===== config.mk =====
export PLATFORM = ihp-sg13g2
export DESIGN_NAME = paint_stamp_sched
export DESIGN_NICKNAME = d
export VERILOG_FILES = /design/src/rtl/paint_stamp_sched.sv
export SDC_FILE = /design/constraint.sdc
export NUM_CORES = 1
export LEC_CHECK = 0
export BUFFER_PORTS_ARGS = -buffer_cell sg13g2_buf_2
export CAP_MARGIN = 20
export CORE_MARGIN = 20
export CORE_UTILIZATION = 46
export CTS_CLUSTER_DIAMETER = 50
export DETAILED_ROUTE_END_ITERATION = 7
export GPL_TIMING_DRIVEN = 0
export MAX_ROUTING_LAYER = Metal4
export PLACE_DENSITY_LB_ADDON = 0.1
export SLEW_MARGIN = 40
export SYNTH_ARGS = -nofsm -noshare
export SYNTH_HDL_FRONTEND = slang
export SYNTH_SLANG_ARGS = --single-unit

===== constraint.sdc =====
create_clock -name clk -period 1.8 [get_ports clk]
set_clock_uncertainty 0.1 [all_clocks]
set_input_delay 0.27 -clock clk [delete_from_list [all_inputs] [get_ports clk]]
set_output_delay 0.27 -clock clk [all_outputs]
set_load 0.1 [all_outputs]

===== src/rtl/paint_stamp_sched.sv =====
// paint_stamp_sched: queues brush stamps from the SPI decode path and expands
// each one into row-major pixel writes on the shared frame memory port.
// The display reader always wins the port; stamp writes stall while it reads.
//
// state | meaning
// IDLE  | no stamp in progress, waiting for a queued command
// LOAD  | pop one command and compute its clamped pixel bounds
// STAMP | issuing one pixel write per non-stalled cycle
module paint_stamp_sched #(
  parameter int WIDTH  = 160,
  parameter int HEIGHT = 120,
  parameter int ADDR_W = 15,
  parameter int DEPTH  = 4
) (
  input  logic              clk,
  input  logic              reset,
  input  logic              brushUpdate,
  input  logic [7:0]        x,
  input  logic [7:0]        y,
  input  logic [2:0]        newColorUpdate,
  input  logic              updateConfig,
  input  logic              rdReq,
  input  logic [ADDR_W-1:0] rdAddr,
  output logic              rdGrant,
  output logic              memEn,
  output logic              memWe,
  output logic [ADDR_W-1:0] memAddr,
  output logic [2:0]        memWData,
  output logic              busy,
  output logic              overflow
);

  localparam int PTR_W = (DEPTH > 1) ? $clog2(DEPTH) : 1;
  localparam logic [8:0] W_LIM = 9'(WIDTH);
  localparam logic [8:0] H_LIM = 9'(HEIGHT);
  localparam logic signed [9:0] XMAX = 10'(WIDTH - 1);
  localparam logic signed [9:0] YMAX = 10'(HEIGHT - 1);

  typedef enum logic [1:0] {S_IDLE, S_LOAD, S_STAMP} state_t;

  typedef struct packed {
    logic [7:0] x;
    logic [7:0] y;
    logic [2:0] col;
    logic [1:0] rad;
  } cmd_t;

  state_t r_state, w_next;
  cmd_t r_fifo [DEPTH];
  logic [PTR_W-1:0] r_wr_ptr, r_rd_ptr;
  logic [PTR_W:0] r_count;
  logic [2:0] r_color, r_col;
  logic [1:0] r_radius;
  logic [7:0] r_cx, r_cy, r_x0, r_x1, r_y1;
  logic r_overflow;

  logic w_empty, w_full, w_push_try, w_push, w_pop, w_last, w_adv;
  cmd_t w_cmd, w_head;
  logic signed [9:0] w_hx, w_hy, w_hr, w_xlo, w_xhi, w_ylo, w_yhi;
  logic [7:0] w_x0, w_x1, w_y0, w_y1;
  logic [ADDR_W-1:0] w_wr_addr;

  assign w_empty    = (r_count == '0);
  assign w_full     = (r_count == (PTR_W+1)'(DEPTH));
  assign w_push_try = brushUpdate && ({1'b0, x} < W_LIM) && ({1'b0, y} < H_LIM);
  assign w_push     = w_push_try && !w_full;
  assign w_pop      = (r_state == S_LOAD);
  // A command always carries the config as registered before this cycle.
  assign w_cmd      = {x, y, r_color, r_radius};
  assign w_head     = r_fifo[r_rd_ptr];
  assign w_adv      = (r_state == S_STAMP) && !rdReq;
  assign w_last     = (r_cx == r_x1) && (r_cy == r_y1);
  assign w_wr_addr  = ADDR_W'(r_cy) * ADDR_W'(WIDTH) + ADDR_W'(r_cx);

  // Signed, widened bounds so x-r and x+r cannot wrap before clamping.
  always_comb begin
    w_hx  = $signed({2'b00, w_head.x});
    w_hy  = $signed({2'b00, w_head.y});
    w_hr  = $signed({8'd0, w_head.rad});
    w_xlo = w_hx - w_hr;
    w_xhi = w_hx + w_hr;
    w_ylo = w_hy - w_hr;
    w_yhi = w_hy + w_hr;
    w_x0  = (w_xlo < 10'sd0) ? 8'd0 : w_xlo[7:0];
    w_y0  = (w_ylo < 10'sd0) ? 8'd0 : w_ylo[7:0];
    w_x1  = (w_xhi > XMAX) ? XMAX[7:0] : w_xhi[7:0];
    w_y1  = (w_yhi > YMAX) ? YMAX[7:0] : w_yhi[7:0];
  end

  // Command FIFO storage; contents need no reset since pointers gate reads.
  always_ff @(posedge clk) begin
    if (w_push) r_fifo[r_wr_ptr] <= w_cmd;
  end

  // FIFO pointers, occupancy and the sticky drop flag.
  always_ff @(posedge clk) begin
    if (reset) begin
      r_wr_ptr   <= '0;
      r_rd_ptr   <= '0;
      r_count    <= '0;
      r_overflow <= 1'b0;
    end else begin
      if (w_push) r_wr_ptr <= r_wr_ptr + PTR_W'(1);
      if (w_pop)  r_rd_ptr <= r_rd_ptr + PTR_W'(1);
      if (w_push && !w_pop)      r_count <= r_count + (PTR_W+1)'(1);
      else if (!w_push && w_pop) r_count <= r_count - (PTR_W+1)'(1);
      if (w_push_try && w_full) r_overflow <= 1'b1;
    end
  end

  // Brush color and radius latched from config updates.
  always_ff @(posedge clk) begin
    if (reset) begin
      r_color  <= 3'd0;
      r_radius <= 2'd0;
    end else if (updateConfig) begin
      r_color  <= newColorUpdate;
      r_radius <= x[1:0];
    end
  end

  // Stamp cursor: load bounds on pop, advance row-major on each issued write.
  always_ff @(posedge clk) begin
    if (reset) begin
      r_cx  <= 8'd0;
      r_cy  <= 8'd0;
      r_x0  <= 8'd0;
      r_x1  <= 8'd0;
      r_y1  <= 8'd0;
      r_col <= 3'd0;
    end else if (r_state == S_LOAD) begin
      r_cx  <= w_x0;
      r_cy  <= w_y0;
      r_x0  <= w_x0;
      r_x1  <= w_x1;
      r_y1  <= w_y1;
      r_col <= w_head.col;
    end else if (w_adv) begin
      if (r_cx == r_x1) begin
        r_cx <= r_x0;
        r_cy <= r_cy + 8'd1;
      end else begin
        r_cx <= r_cx + 8'd1;
      end
    end
  end

  // State register.
  always_ff @(posedge clk) begin
    if (reset) r_state <= S_IDLE;
    else       r_state <= w_next;
  end

  // Next-state logic; after the last pixel go straight to LOAD if more is queued.
  always_comb begin
    w_next = r_state;
    case (r_state)
      S_IDLE:  if (!w_empty) w_next = S_LOAD;
      S_LOAD:  w_next = S_STAMP;
      S_STAMP: if (w_adv && w_last) w_next = w_empty ? S_IDLE : S_LOAD;
      default: w_next = S_IDLE;
    endcase
  end

  // Memory port arbitration; the display read path is purely combinational.
  always_comb begin
    rdGrant  = 1'b0;
    memEn    = 1'b0;
    memWe    = 1'b0;
    memAddr  = '0;
    memWData = 3'd0;
    if (rdReq) begin
      rdGrant = 1'b1;
      memEn   = 1'b1;
      memAddr = rdAddr;
    end else if (r_state == S_STAMP) begin
      memEn    = 1'b1;
      memWe    = 1'b1;
      memAddr  = w_wr_addr;
      memWData = r_col;
    end
  end

  assign busy     = !w_empty || (r_state != S_IDLE);
  assign overflow = r_overflow;

endmodule

==> qor.yml, run 1 <==
max_freq_ghz: 0.445
finalCritPeriodShare: 1.25
hp-class: "input port to flop"
drv_fanout: 1
syn_to_final_growth_pct: 35.1
worst_setup_path_end_kind: "output port"
track_usage: 0.120
yosys.cell_types.count: 39
clock_sinks: 143
min-delay-start: "x[6]"
die_y_um: 220
startpoint_type: "flop"
grt_pass1_vias: 7216
htree_levels: 5
ys_ff_latch: 143
ant_nets: 0
grt_max_degree: 17
criticalPathCategory: "flop to output port"
chipWidth_um: 220
worstPathArrival_ns: 1.88
routed_wl_um: 31700
maxCapViolations: 0
ir_drop_uv: 17000
cts_buffers: 49
crit_path_start: "r_cy[1]"
antennaDiodeCount: 0
io_pins: 62
cts_buffer_depth: 3
initial_utilization: 0.478
ys_warn_count: 1
synth_top_cell_by_area: "dfrbpq_1"
dieArea_um2: 48500
dp_hpwl_um: 23100
tightest_slew_ns: 0.339
portBuffers: 58
core_um2: 31300
violations: "max-fanout violations, negative setup slack"
synth_top_area_frac: 0.469
power_leakage_nw: 851
slew_headroom: 0.865
clk_latency_ns: 0.37
yosysSeqAreaShare: 0.469
avgSynthCellArea_um2: 18.2
maxSlewViolCount: 0
crit_fanout: 6
grt_overflow_total: 0
dp_slack_ns: -0.976
grt_pass1_wl_um: 48200
num_rows: 46
root_buffer: "buf_8"
cts.reportedPaths.clkPinSlew_ns: 0.02
cts_tree: "done"
synth_area_um2: 14900
layout_setup_ws_ns: -0.447
final_cell_mix: "tiehi (143), dfrbpq_1 (136), buf_1 (116), mux2_1 (89), buf_2 (69)"
ys_top_cells_by_area: "dfrbpq_1 (47%), mux2_1 (11%), mux4_1 (5.4%)"
setup_viol: 7
rsz0062_at_grt: "true"
fin_tns_setup_ns: -2.31
antenna_found_initial: 0
final_hold_viol_count: 0
via_count: 6890
drc: 0
final_common_cell: "tiehi"
powerDensity_nw_per_um2: 756
final.min_clock_period_ns: 2.25
drt_iter0_drc: 365
first_pass_iters: 5
vias_per_cell: 5.70
netlist_instances: 822
drive_gt1_frac: 0.193
holdWs_ns: 0.0278
outcome: "complete, but fails checks"
routedWlPerCell_um: 26.2
critPathRequiredTime_ns: 1.43
nets: 1234
taps: 0
gp_congestion: 0.613
## metal layers
| layer | global-route usage | up-vias | wire length [um] |
|---|---|---|---|
| Metal1 | - | 3601 | - |
| Metal2 | 0.226 | 3155 | 17800 |
| Metal3 | 0.131 | 134 | 13200 |
| Metal4 | 0.00110 | 0 | 727 |
| Metal5 | - | - | 0 |
## cells by family (layout without fill, tap and decap cells)
| kind of cell | Yosys count | in the layout | synth area share |
|---|---|---|---|
| xor gates and xnor gates | 59 | 59 | 0.0573 |
| DFF | 143 | 143 | 0.469 |
| and+or+nand+nor | 259 | 259 | 0.154 |
| AOI/OAI and AO/OA | 147 | 147 | 0.0978 |
| muxes | 110 | 110 | 0.162 |
| other | 1 | 143 | 0.000486 |
| buffers and inverters | 103 | 347 | 0.0601 |
## through the flow
stage               power (mW)   util  cell area, um2  instances
floorplan                 9.19      -           16000        964
global placement          10.1  0.528           16500       1022
detailed placement        10.3  0.539           16900       1069
CTS                       14.8  0.632           19800       1181
global route              15.9  0.646           20200       1208
finish                    15.3  0.646           20200       1208
## worst max-delay path, stage by stage (launching register included)
cell,delay (ns)
dfrbpq_2,0.20
buf_8,0.09
buf_1,0.07
o21ai_1,0.08
a21o_1,0.14
a221oi_1,0.20
or3_1,0.14
nand4_1,0.11
buf_4,0.11
mux2_1,0.12
a21o_2,0.15
buf_16,0.10
## Yosys cell counts, drive strengths merged
library cell,instances
dfrbpq,143
mux2,89
buf,76
o21ai,66
nand2,65
nor2,55
a21oi,50
xnor2,41
inv,27
nand2b,26
mux4,21
nand3,20
xor2,18
and2,17
nor2b,16
nor3,15
a22oi,13
nand4,13
a221oi,10
or2,9
a21o,8
nand3b,7
nor4,5
and3,3
or3,3
or4,3
and4,2
tiehi,1
## flip-flops by register name, summed over array words and instances (netlist names), named ones only
signal / flops
r_wr_ptr: 2
r_cx: 8
r_state: 2
r_col: 3
r_count: 3
overflow: 1
r_color: 3
r_x0: 8
r_x1: 8
r_cy: 8
r_radius: 2
r_fifo: 84
r_y1: 7
r_rd_ptr: 2
## area by class of cell
cell class / instances / area [um2]
Timing Repair Buffer: 196 / 2450
Multi-Input combinational cell: 575 / 7140
Fill cell: 1542 / 11100
Clock inverter: 15 / 81.6
Clock buffer: 49 / 1500
Tie cell: 143 / 1040
Sequential cell: 143 / 7020
Inverter: 27 / 165
Buffer: 60 / 813
## timing repair
action                                  in CTS  in global routing
endpoints found under the hold margin       17                  0
setup buffers                               50                 42
pin swaps                                   35                 42
endpoints found under the setup margin      91                108
resized for setup                          137                 48
hold buffers                                 9                  0
## power by group
part | internal [mW] | switching (mW) | total [mW]
combinational | 2.93 | 2.76 | 5.69
sequential | 5.40 | 0.342 | 5.74
clock | 2.66 | 1.19 | 3.84
total | 11.0 | 4.29 | 15.3
## final timing paths
path | slack [ns] | depth (start not counted) | to
setup reg to reg | 0.05 | 11 | r_cy[1]
hold reg to reg | 0.17 | 1 | r_fifo[3][12]
setup / recovery | -0.45 | 11 | memAddr[13]
hold / removal | 0.03 | 2 | r_fifo[1][19]
(Power assumes the default switching activity.)
==> run 2, diff against run 1 <==
--- a/config.mk
+++ b/config.mk
@@ -7,13 +7,17 @@
 export LEC_CHECK = 0
 export BUFFER_PORTS_ARGS = -buffer_cell sg13g2_buf_2
 export CAP_MARGIN = 20
+export CELL_PAD_IN_SITES_DETAIL_PLACEMENT = 1
+export CELL_PAD_IN_SITES_GLOBAL_PLACEMENT = 2
 export CORE_MARGIN = 20
-export CORE_UTILIZATION = 46
+export CORE_UTILIZATION = 42
 export CTS_CLUSTER_DIAMETER = 50
 export DETAILED_ROUTE_END_ITERATION = 7
+export GPL_ROUTABILITY_DRIVEN = 1
 export GPL_TIMING_DRIVEN = 0
 export MAX_ROUTING_LAYER = Metal4
 export PLACE_DENSITY_LB_ADDON = 0.1
+export SETUP_SLACK_MARGIN = 0.3
 export SLEW_MARGIN = 40
 export SYNTH_ARGS = -nofsm -noshare
 export SYNTH_HDL_FRONTEND = slang
==> run 2 against run 1 <==
  * The flow still finishes with violations (max-fanout violations, negative setup slack)
  * Critical path depth is the same
  * Wire length grew 29%
  * Sequential power is essentially flat
  * Cell count grew 8.5%
  * Die area grew 7.8%
  * Core utilization grew 1.5 points
  * Total power grew 16%
  * Maximum frequency shrank 4.6%
  * Clock power grew 1%
  * Clock-buffer cell count is the same
  * Largest power group is now combinational cells
  * Register-to-register slack lost 0.15 ns
  * Via count grew 11%
==> qor.yml, run 2 (synthesized netlist as in run 1, its figures left out) <==
outcome: "complete, but fails checks"
violations: "max-fanout violations, negative setup slack"
cts.reportedPaths.clkPinSlew_ns: 0.03
cts_buffers: 49
cp_slowest_cell: "a221oi_1"
grt_overflow_total: 0
crit_path_frequent_cell: "buf_8"
antenna_found_initial: 0
criticalPathCategory: "flop to output port"
grt_max_degree: 17
largest_register_ff_count: 84
routedWlPerCell_um: 31.3
track_usage: 0.132
dp_hpwl_um: 25100
total_power_mw: 17.7
grt_pass1_wl_um: 56700
maxSlewViolCount: 0
syn_to_final_growth_pct: 54.0
core_um2: 34900
r2r_slack_ns: -0.10
cp_cell_sequence: "buf_16 -> buf_8 -> nand3b_1 -> a221oi_1 -> buf_2 -> or4_1 -> nand4_1 -> nor4_2 -> xor2_1 -> o21ai_1 -> buf_8"
routed_wl_um: 41000
finalCritPeriodShare: 1.31
rsz0062_at_grt: "true"
gp_congestion: 0.601
max_freq_ghz: 0.425
via_count: 7651
io_pins: 62
final_cell_mix: "tiehi (143), dfrbpq_1 (135), buf_1 (132), buf_8 (109), mux2_1 (89)"
ant_nets: 0
htree_levels: 5
tightest_slew_ns: 0.369
nets: 1337
power_leakage_nw: 842
powerDensity_nw_per_um2: 770
worst_setup_path_end_kind: "output port"
dieArea_um2: 52300
drt_iter0_drc: 457
max_stage_delay_ns: 0.22
die_y_um: 229
hp-class: "input port to flop"
maxCapViolations: 0
vias_per_cell: 5.84
drv_fanout: 1
final_hold_viol_count: 0
worstPathArrival_ns: 1.99
num_rows: 49
ir_drop_uv: 12100
final.min_clock_period_ns: 2.36
holdWs_ns: 0.0293
root_buffer: "buf_8"
grt_pass1_vias: 7838
clock_sinks: 143
drc: 0
cts_tree: "done"
portBuffers: 58
regMostFlops: "r_fifo"
taps: 0
drive_gt1_frac: 0.268
setup_viol: 21
startpoint_type: "flop"
layout_setup_ws_ns: -0.556
clk_latency_ns: 0.38
final_common_cell: "tiehi"
critPathRequiredTime_ns: 1.43
crit_fanout: 3
first_pass_iters: 5
cts_buffer_depth: 3
slew_headroom: 0.853
multi_input_area_um2: 7280
antennaDiodeCount: 0
initial_utilization: 0.429
regArea_um2: 7020
chipWidth_um: 229
nFillCells: 2047
## run 2: cell types whose count changed in the layout (fill, tap and decap cells not counted), moves of 6 or more
| cell | previous run | this run |
|---|---|---|
| nand2_2 | 4 | 15 |
| a21oi_1 | 45 | 33 |
| buf_1 | 116 | 132 |
| nand2_1 | 61 | 50 |
| buf_8 | 64 | 109 |
| buf_16 | 31 | 61 |
| buf_2 | 69 | 84 |
| buf_4 | 16 | 10 |
| a21oi_2 | 5 | 17 |
## run 2: final timing paths
check / start / depth (start not counted) / end
max reg2reg: flop / 13 / r_cx[5]
max: r_cy[2] / 11 / memAddr[9]
min reg2reg: r_fifo[2][12] / 1 / r_fifo[2][12]
min: y[4] / 2 / r_fifo[3][9]
## run 2: worst max-delay path: cells and delay by family (launching register included)
family                    cells  cell delay (ns)
AOI/OAI and AO/OA             2             0.36
and+or+nand+nor               4             0.52
xor gates and xnor gates      1             0.10
DFF                           1             0.20
buffers and inverters         4             0.43
## run 2: repair_timing
item                                   4_1_cts  5_1_grt
resized for setup                          270      112
hold buffers                                11        1
setup endpoints to repair                  144      137
setup buffers                               99       67
pin swaps                                   69       70
endpoints found under the hold margin       14        1
## run 2: final cells by class
| class | count | share of cell area |
|---|---|---|
| clock inverter | 15 | 0.00355 |
| multi-input combinational | 575 | 0.316 |
| sequential | 143 | 0.305 |
| buffer | 76 | 0.0595 |
| clock buffer | 49 | 0.0653 |
| tie | 143 | 0.0451 |
| timing repair buffer | 283 | 0.197 |
| inverter | 27 | 0.00859 |
## run 2: metrics by stage
stage	setup TNS, ns	instance area, um2	setup slack (ns)	util	std cells
2_1_floorplan	-0.967	16200	-0.352	-	964
3_3_place_gp	-28.02	16700	-0.482	0.479	1022
3_5_place_dp	-68.27	17000	-0.925	0.489	1069
4_1_cts	-3.70	21600	-0.477	0.618	1243
5_1_grt	-8.11	23000	-0.619	0.661	1311
6_report	-4.51	23000	-0.556	0.661	1311
## run 2: layer usage
metal | wire, um | global-route usage
Metal2 | 23400 | 0.251
Metal3 | 16300 | 0.140
Metal4 | 1280 | 0.000675
Metal5 | 0 | -
## run 2: power by group
part	internal, mW	switching (mW)
Sequential	5.40	0.332
Combinational	4.56	3.54
Clock	2.66	1.23
Total	12.6	5.10
==> run 3, diff against run 2 <==
--- a/config.mk
+++ b/config.mk
@@ -5,12 +5,13 @@
 export SDC_FILE = /design/constraint.sdc
 export NUM_CORES = 1
 export LEC_CHECK = 0
+export ABC_AREA = 1
 export BUFFER_PORTS_ARGS = -buffer_cell sg13g2_buf_2
 export CAP_MARGIN = 20
 export CELL_PAD_IN_SITES_DETAIL_PLACEMENT = 1
 export CELL_PAD_IN_SITES_GLOBAL_PLACEMENT = 2
 export CORE_MARGIN = 20
-export CORE_UTILIZATION = 42
+export CORE_UTILIZATION = 40
 export CTS_CLUSTER_DIAMETER = 50
 export DETAILED_ROUTE_END_ITERATION = 7
 export GPL_ROUTABILITY_DRIVEN = 1
==> run 3 against run 2 <==
  * Sequential share of layout area grew 2.1 points
  * Core utilization decreased by 7.0 points
  * Via count rose by 4.4%
  * Flip-flop and latch count did not move
  * The run still ends with max-fanout violations, negative setup slack unresolved
  * Wire length is 3.9% lower
  * Die area rose by 4.2%
  * Global-route usage shrank 0.16 points
  * Sequential power is 1% higher
  * Register-to-register slack hardly changed
  * Cell count increased by 13%
==> qor.yml, run 3 <==
grt_max_degree: 17
drt-metal2-wl_um: 22700
drt_iter0_drc: 438
via_count: 7987
htree_levels: 5
tightest_slew_ns: 0.323
grt_overflow_total: 0
crit_fanout: 5
metal4_length_um: 1300
max_freq_ghz: 0.478
drive_gt1_frac: 0.259
startpoint_type: "flop"
clk_latency_ns: 0.38
synth_top_cell_by_area: "dfrbpq_1"
die_y_um: 233
vias_per_cell: 5.39
chipWidth_um: 233
setup_viol: 46
yosysMostFrequentCell: "nand2_1"
synth-main-ff-cell: "dfrbpq_1"
cts.reportedPaths.clkPinSlew_ns: 0.03
maxSlewViolCount: 0
ant_nets: 0
internal_power_mw: 11.1
cts_buffer_depth: 3
dieArea_um2: 54500
track_usage: 0.130
gp_congestion: 0.608
largest_register_ff_count: 84
drv_fanout: 1
criticalPathCategory: "flop to output port"
cts_buffers: 49
power_leakage_nw: 956
post-route-util: 0.591
fin_tns_setup_ns: -4.20
ys_top_cells_by_area: "dfrbpq_1 (47%), nand2_1 (7.8%), o21ai_1 (7.3%)"
antennaDiodeCount: 0
dp_hpwl_um: 27500
io_pins: 62
yosys.cell_types.count: 36
num_rows: 50
grt_pass1_wl_um: 58400
place_area_um2: 17000
ir_drop_uv: 13500
syn_to_final_growth_pct: 44.1
synthTopCellsByCount: "nand2_1 (161), dfrbpq_1 (143), o21ai_1 (121)"
nets: 1507
layout_setup_ws_ns: -0.291
final_area_um2: 21500
p_comb_frac: 0.397
drc: 0
portBuffers: 59
ys_warn_count: 1
avgSynthCellArea_um2: 14.6
antenna_found_initial: 0
powerDensity_nw_per_um2: 744
busiest_layer: "Metal2"
outcome: "complete, but fails checks"
p_sw_frac: 0.306
yosysSeqAreaShare: 0.468
nFillCells: 2459
violations: "max-fanout violations, negative setup slack"
root_buffer: "buf_8"
grt_pass1_vias: 8366
final_common_cell: "tiehi"
final.min_clock_period_ns: 2.09
final_hold_viol_count: 0
maxCapViolations: 0
critPathRequiredTime_ns: 1.43
dp_slack_ns: -1.39
cts_tree: "done"
rsz0062_at_grt: "true"
hp-class: "input port to flop"
gr-usage-metal4: 0.00368
worst_setup_path_end_kind: "output port"
ys_ff_latch: 143
synth_area_um2: 15000
routedWlPerCell_um: 26.6
final_cell_mix: "tiehi (143), buf_1 (142), dfrbpq_1 (135), nand2_1 (125), o21ai_1 (121)"
finalCritPeriodShare: 1.16
p_sw_mw: 4.90
first_pass_iters: 4
taps: 0
wl_metal3_um: 15400
regMostFlops: "r_fifo"
routed_wl_um: 39400
use_metal3: 0.135
p_seq_frac: 0.363
slew_headroom: 0.871
clock_sinks: 143
initial_utilization: 0.410
p_clk_frac: 0.241
netlist_instances: 1022
grt_use_metal2: 0.250
core_um2: 36500
synth_top_area_frac: 0.468
worstPathArrival_ns: 1.72
-- run 3: cell count changes in the layout (fill, tap and decap cells not counted), moves of 23 or more --
cell and delta:
nor2_1 +41, buf_16 -25, a21oi_1 +55, buf_8 -23, nand2_1 +75, o21ai_1 +55, a21oi_2 +26, mux2_1 -82
inv_1 +62, nand2_2 +49
-- run 3: cell type report --
type | instances | area [um2] | area share
tie | 143 | 1040 | 0.0482
sequential | 143 | 7020 | 0.326
buffer | 64 | 1070 | 0.0495
clock buffer | 49 | 1500 | 0.0698
timing repair buffer | 253 | 3200 | 0.148
clock inverter | 15 | 81.6 | 0.00379
inverter | 96 | 624 | 0.0290
multi-input combinational | 718 | 7020 | 0.326
-- run 3: cells by family after synthesis --
| group | Yosys count | share of synthesized area |
|---|---|---|
| xor+xnor | 50 | 0.0485 |
| compound gates | 267 | 0.171 |
| buf+inv | 160 | 0.0889 |
| flops | 143 | 0.468 |
| mux | 7 | 0.00849 |
| other cells | 1 | 0.000485 |
| simple gates | 394 | 0.215 |
-- run 3: per-layer routing --
| layer | part of all wire | vias to the layer above |
|---|---|---|
| Metal5 | 0 | - |
| Metal4 | 0.033 | 0 |
| Metal3 | 0.39 | 147 |
| Metal2 | 0.58 | 3629 |
| Metal1 | - | 4211 |
-- run 3: worst max-delay path, stage by stage (launching register included) --
cell,delay (ns)
dfrbpq_1,0.18
buf_8,0.08
nand2_2,0.06
o21ai_1,0.14
a21oi_2,0.09
nor2_2,0.08
buf_1,0.08
buf_1,0.06
buf_1,0.06
buf_1,0.06
buf_1,0.06
buf_2,0.07
nor2_2,0.03
o21ai_1,0.14
buf_8,0.15
-- run 3: final timing paths --
path,depth (start not counted),startpoint,slack (ns),to
max reg2reg,16,flop,-0.11,r_x0[1]
max,14,r_cy[0],-0.29,memAddr[9]
min,3,x[5],0.03,r_fifo[3][18]
min reg2reg,1,r_state[0],0.18,r_state[0]
-- run 3: power by group through the flow --
stage	registers [mW]	clock network, mW	logic, mW
detailed placement	5.83	0	4.64
CTS	5.80	3.89	5.86
global route	5.87	4.06	6.91
finish	5.81	3.86	6.35
floorplan	5.74	0	3.50
global placement	5.81	0	4.43
-- run 3: repair_timing --
action,CTS,global route
hold endpoints to repair,14,2
hold buffers,9,1
setup endpoints to repair,152,153
cloned,0,0
gates resized for setup,193,88
setup buffers,104,35
pin swaps,48,46
-- run 3: per-stage QoR --
step                hold WS [ns]  total power [mW]  cells
floorplan                  0.149              9.24   1164
global placement           0.160              10.2   1223
detailed placement         0.169              10.5   1269
CTS                      0.00235              15.6   1446
finish                    0.0257              16.0   1481
global route             0.00335              16.8   1481
